===== config.mk =====
export PLATFORM = asap7
export DESIGN_NAME = gate_tt_sequencer
export DESIGN_NICKNAME = d
export VERILOG_FILES = /design/src/rtl/gate_tt_sequencer.sv
export SDC_FILE = /design/constraint.sdc
export NUM_CORES = 1
export LEC_CHECK = 0
export BUFFER_PORTS_ARGS = -buffer_cell BUFx4_ASAP7_75t_R
export CAP_MARGIN = 20
export CORE_UTILIZATION = 47
export CORNER = TC
export DETAILED_ROUTE_END_ITERATION = 6
export GPL_TIMING_DRIVEN = 1
export MAX_ROUTING_LAYER = M5
export PLACE_DENSITY = 0.79
export SYNTH_ARGS = -nofsm -noshare
export SYNTH_HDL_FRONTEND = slang
export SYNTH_SLANG_ARGS = --single-unit

===== constraint.sdc =====
# times in ps, capacitances in fF
create_clock -name clk -period 210 [get_ports clk]
set_input_delay 21 -clock clk [delete_from_list [all_inputs] [get_ports clk]]
set_output_delay 21 -clock clk [all_outputs]
set_load 5 [all_outputs]

===== src/rtl/gate_tt_sequencer.sv =====
// Exhaustive truth-table sequencer for a 2-input gate under test: drives {x,y}=0..3,
// samples z after a settle time, and reports errors. Optional macro: GATE_TT_LOOP_EN.
module gate_tt_sequencer #(
  parameter int unsigned SETTLE_CYCLES = 2,
  parameter logic [3:0]  EXP_TABLE     = 4'b1000
) (
  input  logic       clk,
  input  logic       rst_n,
  input  logic       start,
  input  logic       z,
  output logic       x,
  output logic       y,
  output logic       busy,
  output logic       done,
  output logic       pass,
  output logic [2:0] err_count,
  output logic [3:0] fail_vec
);

  localparam int unsigned SCNT_W      = 4;
  localparam int unsigned SETTLE_LAST = (SETTLE_CYCLES == 0) ? 0 : SETTLE_CYCLES - 1;
  localparam logic [SCNT_W-1:0] SCNT_LAST = SCNT_W'(SETTLE_LAST);

  typedef enum logic [2:0] {
    S_IDLE   = 3'd0,
    S_DRIVE  = 3'd1,
    S_SETTLE = 3'd2,
    S_CHECK  = 3'd3,
    S_DONE   = 3'd4
  } state_t;

  state_t            state, state_n;
  logic [1:0]        idx, idx_n;
  logic [SCNT_W-1:0] scnt, scnt_n;
  logic              x_n, y_n, busy_n, done_n, pass_n;
  logic [2:0]        err_n;
  logic [3:0]        fv_n;
`ifdef GATE_TT_LOOP_EN
  logic              wrap, wrap_n;
`endif

  // State, datapath and output registers
  always_ff @(posedge clk or negedge rst_n) begin
    if (!rst_n) begin
      state     <= S_IDLE;
      idx       <= 2'd0;
      scnt      <= '0;
      x         <= 1'b0;
      y         <= 1'b0;
      busy      <= 1'b0;
      done      <= 1'b0;
      pass      <= 1'b0;
      err_count <= 3'd0;
      fail_vec  <= 4'd0;
`ifdef GATE_TT_LOOP_EN
      wrap      <= 1'b0;
`endif
    end else begin
      state     <= state_n;
      idx       <= idx_n;
      scnt      <= scnt_n;
      x         <= x_n;
      y         <= y_n;
      busy      <= busy_n;
      done      <= done_n;
      pass      <= pass_n;
      err_count <= err_n;
      fail_vec  <= fv_n;
`ifdef GATE_TT_LOOP_EN
      wrap      <= wrap_n;
`endif
    end
  end

  // Next-state and next-output logic; outputs trail the state by one register stage
  always_comb begin
    state_n = state;
    idx_n   = idx;
    scnt_n  = scnt;
    x_n     = x;
    y_n     = y;
    err_n   = err_count;
    fv_n    = fail_vec;
`ifdef GATE_TT_LOOP_EN
    wrap_n  = 1'b0;
`endif

    case (state)
      S_IDLE, S_DONE: begin
        if (start) begin
          idx_n   = 2'd0;
          err_n   = 3'd0;
          fv_n    = 4'd0;
          state_n = S_DRIVE;
        end
      end
      S_DRIVE: begin
        x_n     = idx[1];
        y_n     = idx[0];
        scnt_n  = '0;
        state_n = (SETTLE_CYCLES == 0) ? S_CHECK : S_SETTLE;
      end
      S_SETTLE: begin
        scnt_n = scnt + SCNT_W'(1);
        if (scnt == SCNT_LAST) state_n = S_CHECK;
      end
      S_CHECK: begin
        // z is only ever looked at here, so settle-time glitches are harmless
        if (z != EXP_TABLE[idx]) begin
          fv_n[idx] = 1'b1;
          if (err_count != 3'd7) err_n = err_count + 3'd1;
        end
        if (idx == 2'd3) begin
`ifdef GATE_TT_LOOP_EN
          if (start) begin
            idx_n   = 2'd0;
            wrap_n  = 1'b1;
            state_n = S_DRIVE;
          end else begin
            state_n = S_DONE;
          end
`else
          state_n = S_DONE;
`endif
        end else begin
          idx_n   = idx + 2'd1;
          state_n = S_DRIVE;
        end
      end
      default: state_n = S_IDLE;
    endcase

    busy_n = (state == S_DRIVE) || (state == S_SETTLE) || (state == S_CHECK);
`ifdef GATE_TT_LOOP_EN
    done_n = (state == S_DONE) || wrap;
`else
    done_n = (state == S_DONE);
`endif
    pass_n = done_n && (err_count == 3'd0);
  end

endmodule

==> flow_summary.toml, run 1 <==
[yosys]
yosys.area.top_type = "DFFASRHQNx1_ASAP7_75t_R"
yosys.cell_types.count = 29
most_area_consuming_cells_after_synthesis = "DFFASRHQNx1_ASAP7_75t_R (52%), INVx1_ASAP7_75t_R (6.3%), AO32x1_ASAP7_75t_R (4.6%)"
synth_warnings = 1
netlist_instances = 101
commonest_cells_in_the_netlist = "INVx1_ASAP7_75t_R (22), DFFASRHQNx1_ASAP7_75t_R (21), AO32x1_ASAP7_75t_R (6), OA21x2_ASAP7_75t_R (6)"
synth.top_cell.area_share_pct = 52.35
ys_seq_elements = 21
mapped_cell_area_sq_um = 15.21
synth_flop_cell = "DFFASRHQNx1_ASAP7_75t_R"
synth_sequential_area_ratio_pct = 52.35
post_synth.cell_area_avg_sq_um = 0.1506
postSynth.asyncResetShare_pct = 100.0
yosys.cell_count.top_type = "INVx1_ASAP7_75t_R"

[setup_path]
path_class = "reg2reg"
reg2regPathDepth = 5
crit_required_ps = 241
critPathArrivalTime_ps = 239
crit_fanout = 7
kind_of_launch_point_of_the_worst_setup_path = "flip-flop"
critPathCaptureType = "flip-flop"

[placement]
dpl-instance-area_sq_um = 18.74
globalplace.congestion = 0.5286
port_buffers = 15
dp.final_hpwl_um = 190
pre_cts_slack_ps = 2.324

[die]
io_pins = 16
floorplan.core_area_sq_um = 30.33
die_height_um = 7.688
die-area_sq_um = 59.11
fp-row-count = 20
start_util_pct = 50.15
die_w_um = 7.688

[cts]
cts.sinks = 21
clock_edge_transition_at_the_registers_on_the_reported_setup_and_hold_paths_ps = 34
htree_levels = 1
cts-buffers-inserted = 3
tritoncts = "done"
ctsLongestPathBuffers = 2
clock_latency_reported_for_the_late_side_of_the_worst_skew_pair_ps = 46
clk_root_buffer_cell = "BUFx2_ASAP7_75t_R"

[timing]
worst_pin_slew_ps = 90.99
finalWorstPathRequiredPeriod_ps = 207.2
timing.final.setup_violations = 0
relSlewSlack_pct = 71.57
timing_max_transition_violations_final = 0
final_hold_viol_count = 0
grt_setup_unrepaired = "yes"
setup_tns_ps = 0
min_period_over_period_pct = 98.67
max_freq_ghz = 4.826
hold_ws_ps = 1.736
finClkSkew_ps = 3.763
final.setup.worst_slack_ps = 2.795

[pwr]
p_clk_share_pct = 8.6
power.net_switching_w = 0.0002524
ir_worst_vdd_uv = 17970
power_density_nw_per_um2 = 31820
report.power.total_w = 0.0006287
p_leak_nw = 13.77
power.share.combinational_pct = 59.1
p_int_w = 0.0003763
power_switching_share_pct = 40.14
sequential_power_share_pct = 32.3

[finish]
drive_above_1_share_pct = 36.24
nets = 154
syn2layout_area_growth_pct = 29.91
antenna_cells_inserted = 0
layout.cell_area.non_filler_sq_um = 19.76

[run]
drv.max_cap_violation_count = 0

[detailed_routing]
detail_route.wirelength.m2_um = 92
routed_wire_length_per_instance_um = 1.344
via_count = 1029
via_per_inst = 5.444
drt_drc_violations_left = 0
detail_route.first_pass.iterations = 3
detailroute.wirelength.m3_um = 129
detailedRoute.firstIterationViolations = 55
routed-wl-m4_um = 22
postRouteAntennaNets = 0
routed_wirelength_um = 254

[outcome]
outcome = "complete, no violations"

[min_path]
worst_hold_path_type = "in2reg"
hold_depth = 3

[global_routing]
gr-total-overflow = 0
grt_pass1_vias = 975
grt_pass1_wl_um = 414
grt.total_usage_pct = 7.168
grt_max_degree = 22
## path summary, 6_finish.rpt
path,to,start,slack [ps]
max in group asynchronous,y$_DFFE_PN0P_,rst_n,167
min in group asynchronous,idx[0]$_DFFE_PN0P_,rst_n,16
hold / removal,state[2]$_DFFE_PN0P_,start,2
hold reg to reg,fail_vec[3]$_DFFE_PN0P_,fail_vec[3]$_DFFE_PN0P_,54
setup reg to reg,err_count[0]$_DFFE_PN0P_,idx[0]$_DFFE_PN0P_,3
setup / recovery,err_count[0]$_DFFE_PN0P_,idx[0]$_DFFE_PN0P_,3
## registers in the layout, summed over array words and instances (netlist names)
name and flops:
fail_vec 4, err_count 3, busy 1, scnt 4, x 1, y 1, done 1, state 3
pass 1, idx 2
## critical path: stages (launching register included)
cell,delay (ps)
DFFASRHQNx1_ASAP7_75t_R,71
BUFx3_ASAP7_75t_R,27
NOR3x1_ASAP7_75t_R,10
OA211x2_ASAP7_75t_R,41
AO21x1_ASAP7_75t_R,21
OA21x2_ASAP7_75t_R,21
## power by group through the flow
stage | Combinational (W) | Sequential (W) | Clock [W]
after floorplan | 0.000286 | 0.000200 | 0
after global placement | 0.000336 | 0.000213 | 0
after detailed placement | 0.000340 | 0.000215 | 0
after CTS | 0.000365 | 0.000204 | 0.0000546
after global routing | 0.000385 | 0.000207 | 0.0000576
final | 0.000372 | 0.000203 | 0.0000539
## per-layer routing
layer | share of wire [%] | global-route usage (%) | up-vias
M5 | 3.9 | 2.670 | 0
M6 | 0 | - | 0
M7 | 0 | - | -
M3 | 51 | 10.70 | 48
M4 | 8.7 | 1.484 | 12
M1 | - | - | 407
M2 | 36 | 12.16 | 562
## layout make-up
cell class	count	area, sq um
Clock buffer	4	0.2916
Fill cell	151	10.57
Tie cell	21	0.9185
Inverter	23	1.035
Multi-Input combinational cell	50	5.409
Sequential cell	21	7.961
Timing Repair Buffer	30	2.974
Tap cell	40	1.166
## through the flow
step | instances | util, %
2_1_floorplan | 121 | -
3_3_place_gp | 177 | 61.78
3_5_place_dp | 177 | 61.78
4_1_cts | 187 | 64.52
5_1_grt | 189 | 65.14
6_report | 189 | 65.14
## cells in the final DEF (no fill, tap or decap), types with 2 or more instances in the layout
| cell | count |
|---|---|
| AO32x1_ASAP7_75t_R | 6 |
| NAND2x1_ASAP7_75t_R | 5 |
| OA21x2_ASAP7_75t_R | 6 |
| BUFx3_ASAP7_75t_R | 9 |
| BUFx6f_ASAP7_75t_R | 3 |
| OR3x1_ASAP7_75t_R | 2 |
| AND4x1_ASAP7_75t_R | 3 |
| INVx1_ASAP7_75t_R | 21 |
| AO32x2_ASAP7_75t_R | 2 |
| DFFASRHQNx1_ASAP7_75t_R | 21 |
| BUFx2_ASAP7_75t_R | 7 |
| TIEHIx1_ASAP7_75t_R | 21 |
| INVx2_ASAP7_75t_R | 2 |
| AND3x1_ASAP7_75t_R | 5 |
| OR2x2_ASAP7_75t_R | 2 |
| NOR2x1_ASAP7_75t_R | 3 |
| AO21x1_ASAP7_75t_R | 4 |
| BUFx4_ASAP7_75t_R | 15 |
## cells by family after synthesis
kind of cell              share of synthesized area (%)
AOI/OAI and AO/OA                                 17.35
xor gates and xnor gates                          2.109
buffers and inverters                             11.79
DFF                                               52.35
other                                            0.2876
and+or+nand+nor                                   16.11
## what timing repair did
item | 4_1_cts | 5_1_grt
hold endpoints to repair | 22 | 0
setup buffers | 3 | 2
gates resized for setup | 0 | 1
setup endpoints to repair | 1 | 2
hold buffers | 3 | 0
Note: power is estimated with default switching activity, not from simulation.
==> run 2: changes to the inputs <==
--- a/config.mk
+++ b/config.mk
@@ -12,7 +12,7 @@
 export DETAILED_ROUTE_END_ITERATION = 6
 export GPL_TIMING_DRIVEN = 1
 export MAX_ROUTING_LAYER = M5
-export PLACE_DENSITY = 0.79
+export PLACE_DENSITY = 0.71
 export SYNTH_ARGS = -nofsm -noshare
 export SYNTH_HDL_FRONTEND = slang
 export SYNTH_SLANG_ARGS = --single-unit
==> run 2 against run 1 <==
- worst setup slack lost 0.60 ps
- fmax shrank 0.29%
- power grew 2.0%
- clock power shrank 1%
- largest cell class unchanged
- highest routed layer unchanged
==> flow_summary.toml, run 2 (same netlist as run 1, synthesis figures left out) <==
[outcome]
outcome = "complete, no violations"

[setup_path]
kind_of_launch_point_of_the_worst_setup_path = "flip-flop"
crit_family = "compound AO/OA/AOI/OAI gates"
crit_required_ps = 244
worst_case_register_to_register_setup_slack_ps = 2
critPathArrivalTime_ps = 241
slowest_delay_ps = 74
critPathCaptureType = "flip-flop"
worstPathBufferInverterCount = 1
path_class = "reg2reg"
slowest_stage = "DFFASRHQNx1_ASAP7_75t_R"
crit_fanout = 7
path_cells = "BUFx6f > NOR3x1 > OA211x2 > AO21x1 > OA21x2"

[finish]
nets = 157
antenna_cells_inserted = 0
layout_commonest_cell = "INVx1_ASAP7_75t_R"
top_regs = "fail_vec (4), scnt (4)"
drive_above_1_share_pct = 36.84
syn2layout_area_growth_pct = 31.54
layout.cells.most_common_list = "INVx1_ASAP7_75t_R (22), DFFASRHQNx1_ASAP7_75t_R (21), TIEHIx1_ASAP7_75t_R (21), BUFx4_ASAP7_75t_R (15), BUFx3_ASAP7_75t_R (12)"
fill_cells = 161

[detailed_routing]
via_per_inst = 5.453
routed_wire_length_per_instance_um = 1.286
via_count = 1047
detail_route.wirelength.m2_um = 92
drt_drc_violations_left = 0
routed-wl-m4_um = 18
routed_wirelength_um = 247
detail_route.first_pass.iterations = 2
detailedRoute.firstIterationViolations = 27
detailroute.wirelength.m3_um = 126
postRouteAntennaNets = 0

[timing]
grt_setup_unrepaired = "yes"
worst_pin_slew_ps = 85.59
timing.final.setup_violations = 0
relSlewSlack_pct = 73.25
finalWorstPathRequiredPeriod_ps = 207.8
final.setup.worst_slack_ps = 2.197
min_period_over_period_pct = 98.95
finClkSkew_ps = 4.285
final_hold_viol_count = 0
max_freq_ghz = 4.812
timing_max_transition_violations_final = 0

[global_routing]
grt_pass1_vias = 969
grt_pass1_wl_um = 425
grt.total_usage_pct = 7.301
gr-total-overflow = 0
grt_max_degree = 22

[min_path]
worst_hold_path_type = "in2reg"

[die]
die_height_um = 7.688
floorplan.core_area_sq_um = 30.33
fp-row-count = 20
die_w_um = 7.688
io_pins = 16
start_util_pct = 50.15
die-area_sq_um = 59.11

[cts]
tritoncts = "done"
cts_resized = 0
cts-buffers-inserted = 3
ctsLongestPathBuffers = 2
htree_levels = 1
clock_edge_transition_at_the_registers_on_the_reported_setup_and_hold_paths_ps = 34
clk_root_buffer_cell = "BUFx2_ASAP7_75t_R"
clock_latency_reported_for_the_late_side_of_the_worst_skew_pair_ps = 46
cts.sinks = 21

[placement]
dp.final_hpwl_um = 189.2
globalplace.congestion = 0.5140
pre_cts_slack_ps = 2.406
port_buffers = 15

[pwr]
power_density_nw_per_um2 = 32060
ir_worst_vdd_uv = 19550
report.power.total_w = 0.0006413
p_leak_nw = 13.97

[run]
drv.max_cap_violation_count = 0
==> run 2: final cells by class <==
type	instances	area, sq um	share of cell area [%]
Sequential cell	21	7.961	39.80
Tie cell	21	0.9185	4.592
Clock buffer	4	0.2916	1.458
Timing Repair Buffer	33	3.237	16.18
Tap cell	40	1.166	5.831
Multi-Input combinational cell	50	5.409	27.04
Inverter	23	1.021	5.102
==> run 2: metal layers <==
layer / vias up / share of wire, % / global-route usage, %
M4: 10 / 7.3 / 1.484
M2: 572 / 37 / 12.71
M1: 413 / - / -
M5: 0 / 3.6 / 2.814
M7: - / 0 / -
M3: 52 / 51 / 10.60
M6: 0 / 0 / -
==> run 2: per-stage QoR <==
| step | setup TNS [ps] | hold WS (ps) | cell area, sq um | std cells | util [%] |
|---|---|---|---|---|---|
| 6_report | 0 | 2.682 | 20.00 | 192 | 65.96 |
| 5_1_grt | -4.223 | 0.7525 | 20.00 | 192 | 65.96 |
| 4_1_cts | 0 | 1.706 | 19.65 | 188 | 64.81 |
| 3_5_place_dp | 0 | 31.91 | 18.91 | 179 | 62.36 |
| 3_3_place_gp | 0 | 31.41 | 18.91 | 179 | 62.36 |
| 2_1_floorplan | 0 | -0.1627 | 16.08 | 121 | - |
==> run 2: report_power, final <==
part / leakage (nW) / switching, W / internal (W)
clock: 0.273 / 0.0000336 / 0.0000195
sequential: 3.38 / 0.0000311 / 0.000172
combinational: 10.3 / 0.000189 / 0.000196
==> run 2: worst reg2reg max path, stage by stage (launching register included) <==
cell	delay (ps)
DFFASRHQNx1_ASAP7_75t_R	74
BUFx6f_ASAP7_75t_R	27
NOR3x1_ASAP7_75t_R	10
OA211x2_ASAP7_75t_R	41
AO21x1_ASAP7_75t_R	22
OA21x2_ASAP7_75t_R	21
==> run 2: worst paths after layout <==
| check | from | to | depth (start not counted) |
|---|---|---|---|
| max | idx[0]$_DFFE_PN0P_ | err_count[0]$_DFFE_PN0P_ | 5 |
| min | start | state[2]$_DFFE_PN0P_ | 3 |
| max reg2reg | idx[0]$_DFFE_PN0P_ | err_count[0]$_DFFE_PN0P_ | 5 |
| min reg2reg | fail_vec[3]$_DFFE_PN0P_ | fail_vec[3]$_DFFE_PN0P_ | 1 |
| max in group asynchronous | rst_n | fail_vec[2]$_DFFE_PN0P_ | 3 |
| min in group asynchronous | rst_n | y$_DFFE_PN0P_ | 3 |
==> run 2: repair_timing <==
| action | 4_1_cts | 5_1_grt |
|---|---|---|
| cloned | 0 | 0 |
| hold buffers | 3 | 0 |
| endpoints found under the setup margin | 1 | 2 |
| pin swaps | 0 | 1 |
| setup buffers | 2 | 4 |
| hold endpoints to repair | 22 | 0 |
==> run 3: changes to the inputs <==
--- a/config.mk
+++ b/config.mk
@@ -7,12 +7,13 @@
 export LEC_CHECK = 0
 export BUFFER_PORTS_ARGS = -buffer_cell BUFx4_ASAP7_75t_R
 export CAP_MARGIN = 20
+export CORE_MARGIN = 1.2
 export CORE_UTILIZATION = 47
 export CORNER = TC
 export DETAILED_ROUTE_END_ITERATION = 6
 export GPL_TIMING_DRIVEN = 1
 export MAX_ROUTING_LAYER = M5
-export PLACE_DENSITY = 0.71
+export PLACE_DENSITY = 0.68
 export SYNTH_ARGS = -nofsm -noshare
 export SYNTH_HDL_FRONTEND = slang
 export SYNTH_SLANG_ARGS = --single-unit
==> run 3 against run 2 <==
- the run now ends with negative setup slack unresolved
- power shrank 1.4%
- sequential cell count did not move
- routed wire length rose by 2.4%
- worst setup slack got worse by 7.8 ps
- global-route usage decreased by 0.75 points
- fmax shrank 3.6%
- worst hold slack gained 12 ps
- combinational power down 4%
- design area decreased by 0.66%
- critical path depth decreased by 1
- critical path type unchanged
- largest cell class unchanged
- highest routed layer unchanged
==> flow_summary.toml, run 3 (same netlist as run 1, synthesis figures left out) <==
[setup_path]
crit_fanout = 7
critPathCaptureType = "flip-flop"
slowest_stage = "DFFASRHQNx1_ASAP7_75t_R"
kind_of_launch_point_of_the_worst_setup_path = "flip-flop"
path_cells = "NOR2x2 > OA211x2 > NAND2x2 > OA21x2"
slowest_delay_ps = 82
crit_required_ps = 241
crit_family = "flip-flops"
critPathArrivalTime_ps = 247
worstPathBufferInverterCount = 0
path_class = "reg2reg"

[timing]
final_hold_viol_count = 0
hold_ws_ps = 14.40
timing.final.setup_violations = 2
finClkSkew_ps = 4.165
max_freq_ghz = 4.638
relSlewSlack_pct = 72.19
final.setup.worst_slack_ps = -5.588
min_period_over_period_pct = 102.7
finalWorstPathRequiredPeriod_ps = 215.6
worst_pin_slew_ps = 89.00
timing_max_transition_violations_final = 0
grt_setup_unrepaired = "yes"

[cts]
htree_levels = 1
ctsLongestPathBuffers = 2
clock_latency_reported_for_the_late_side_of_the_worst_skew_pair_ps = 47
tritoncts = "done"
clk_root_buffer_cell = "BUFx2_ASAP7_75t_R"
cts-buffers-inserted = 3
clock_edge_transition_at_the_registers_on_the_reported_setup_and_hold_paths_ps = 35
cts.sinks = 21

[pwr]
ir_worst_vdd_uv = 18920
report.power.total_w = 0.0006325
power_density_nw_per_um2 = 31830
p_leak_nw = 13.74

[detailed_routing]
via_per_inst = 5.471
detailroute.wirelength.m3_um = 123
routed_wirelength_um = 253
via_count = 1034
routed-wl-m4_um = 17
routed_wire_length_per_instance_um = 1.339
detailedRoute.firstIterationViolations = 29
detail_route.wirelength.m2_um = 102
drt_drc_violations_left = 0
postRouteAntennaNets = 0
detail_route.first_pass.iterations = 3

[finish]
top_regs = "fail_vec (4), scnt (4)"
layout.cells.non_filler = 189
nets = 154
syn2layout_area_growth_pct = 30.68
drive_above_1_share_pct = 38.26
final_core_util_pct = 65.53
antenna_cells_inserted = 0
layout.cells.most_common_list = "INVx1_ASAP7_75t_R (21), DFFASRHQNx1_ASAP7_75t_R (21), TIEHIx1_ASAP7_75t_R (21), BUFx4_ASAP7_75t_R (14), BUFx3_ASAP7_75t_R (9)"

[die]
die_w_um = 8.088
die-area_sq_um = 65.42
floorplan.core_area_sq_um = 30.33
start_util_pct = 50.15
io_pins = 16
fp-row-count = 20
die_height_um = 8.088

[global_routing]
grt.m4_usage_pct = 1.538
grt_pass1_vias = 1002
grt_max_degree = 22
use_m3_pct = 9.419
gr-total-overflow = 0
globalRoutem2Util_pct = 11.90
grt.total_usage_pct = 6.550
grt_pass1_wl_um = 436
globalRoute.busiestLayer = "M2"

[outcome]
outcome = "finished with violations"
failing_checks = "negative setup slack"

[min_path]
worst_hold_path_type = "in2reg"

[run]
drv.max_cap_violation_count = 0

[placement]
post-place-cells = 178
globalplace.congestion = 0.5262
dp.final_hpwl_um = 188.9
port_buffers = 15
-- run 3: cell types whose count changed in the layout (fill, tap and decap cells not counted) --
| cell | before | now |
|---|---|---|
| BUFx3_ASAP7_75t_R | 12 | 9 |
| NAND2x1_ASAP7_75t_R | 5 | 3 |
| NAND2x2_ASAP7_75t_R | 1 | 3 |
| BUFx2_ASAP7_75t_R | 7 | 8 |
| BUFx4_ASAP7_75t_R | 15 | 14 |
| BUFx4f_ASAP7_75t_R | 0 | 1 |
| BUFx6f_ASAP7_75t_R | 3 | 2 |
| INVx1_ASAP7_75t_R | 22 | 21 |
| INVx2_ASAP7_75t_R | 1 | 2 |
| NOR2x1_ASAP7_75t_R | 3 | 2 |
| NOR2x2_ASAP7_75t_R | 1 | 2 |
-- run 3: layout make-up --
class / count / area (sq um)
fillers: 166 / 10.45
well taps: 40 / 1.166
multi-input cells: 50 / 5.584
tie cells: 21 / 0.9185
flip-flops and latches: 21 / 7.961
repair buffers: 30 / 2.916
inverters: 23 / 1.035
clock buffers: 4 / 0.2916
-- run 3: through the flow --
step	instance area, sq um	setup TNS (ps)	worst slack (ps)
floorplan	16.08	0	1.260
global placement	18.76	-4.339	-4.339
detailed placement	18.76	-8.181	-7.755
CTS	19.51	-4.984	-4.597
global route	19.87	-30.91	-13.85
finish	19.87	-6.641	-5.588
-- run 3: layer usage --
layer / vias to the layer above / part of all wire [%]
M1: 407 / -
M2: 567 / 40
M3: 47 / 49
M4: 13 / 6.7
M5: 0 / 3.6
M6: 0 / 0
M7: - / 0
-- run 3: worst paths after layout --
kind | to | startpoint | depth (start not counted) | slack [ps]
max | err_count[0]$_DFFE_PN0P_ | state[0]$_DFFE_PN0P_ | 4 | -6
min | fail_vec[3]$_DFFE_PN0P_ | z | 4 | 14
max reg2reg | err_count[0]$_DFFE_PN0P_ | state[0]$_DFFE_PN0P_ | 4 | -6
min reg2reg | fail_vec[3]$_DFFE_PN0P_ | fail_vec[3]$_DFFE_PN0P_ | 1 | 55
max in group asynchronous | err_count[1]$_DFFE_PN0P_ | rst_n | 3 | 169
min in group asynchronous | state[1]$_DFFE_PN0P_ | rst_n | 3 | 16
-- run 3: worst reg2reg max path, stage delays in order (launching register included) --
cell and delay (ps):
DFFASRHQNx1_ASAP7_75t_R 82, NOR2x2_ASAP7_75t_R 26, OA211x2_ASAP7_75t_R 54, NAND2x2_ASAP7_75t_R 17
OA21x2_ASAP7_75t_R 23
-- run 3: what timing repair did --
item,4_1_cts,5_1_grt
pin swaps,0,5
resized for setup,1,5
setup endpoints to repair,7,12
hold endpoints to repair,22,1
hold buffers,3,1
gates cloned,0,0
setup buffers,2,1
-- run 3: where the power goes --
part,switching (W),internal [W]
Combinational,0.000187,0.000183
Clock,0.0000346,0.0000195
Sequential,0.0000365,0.000172
Total,0.000258,0.000375
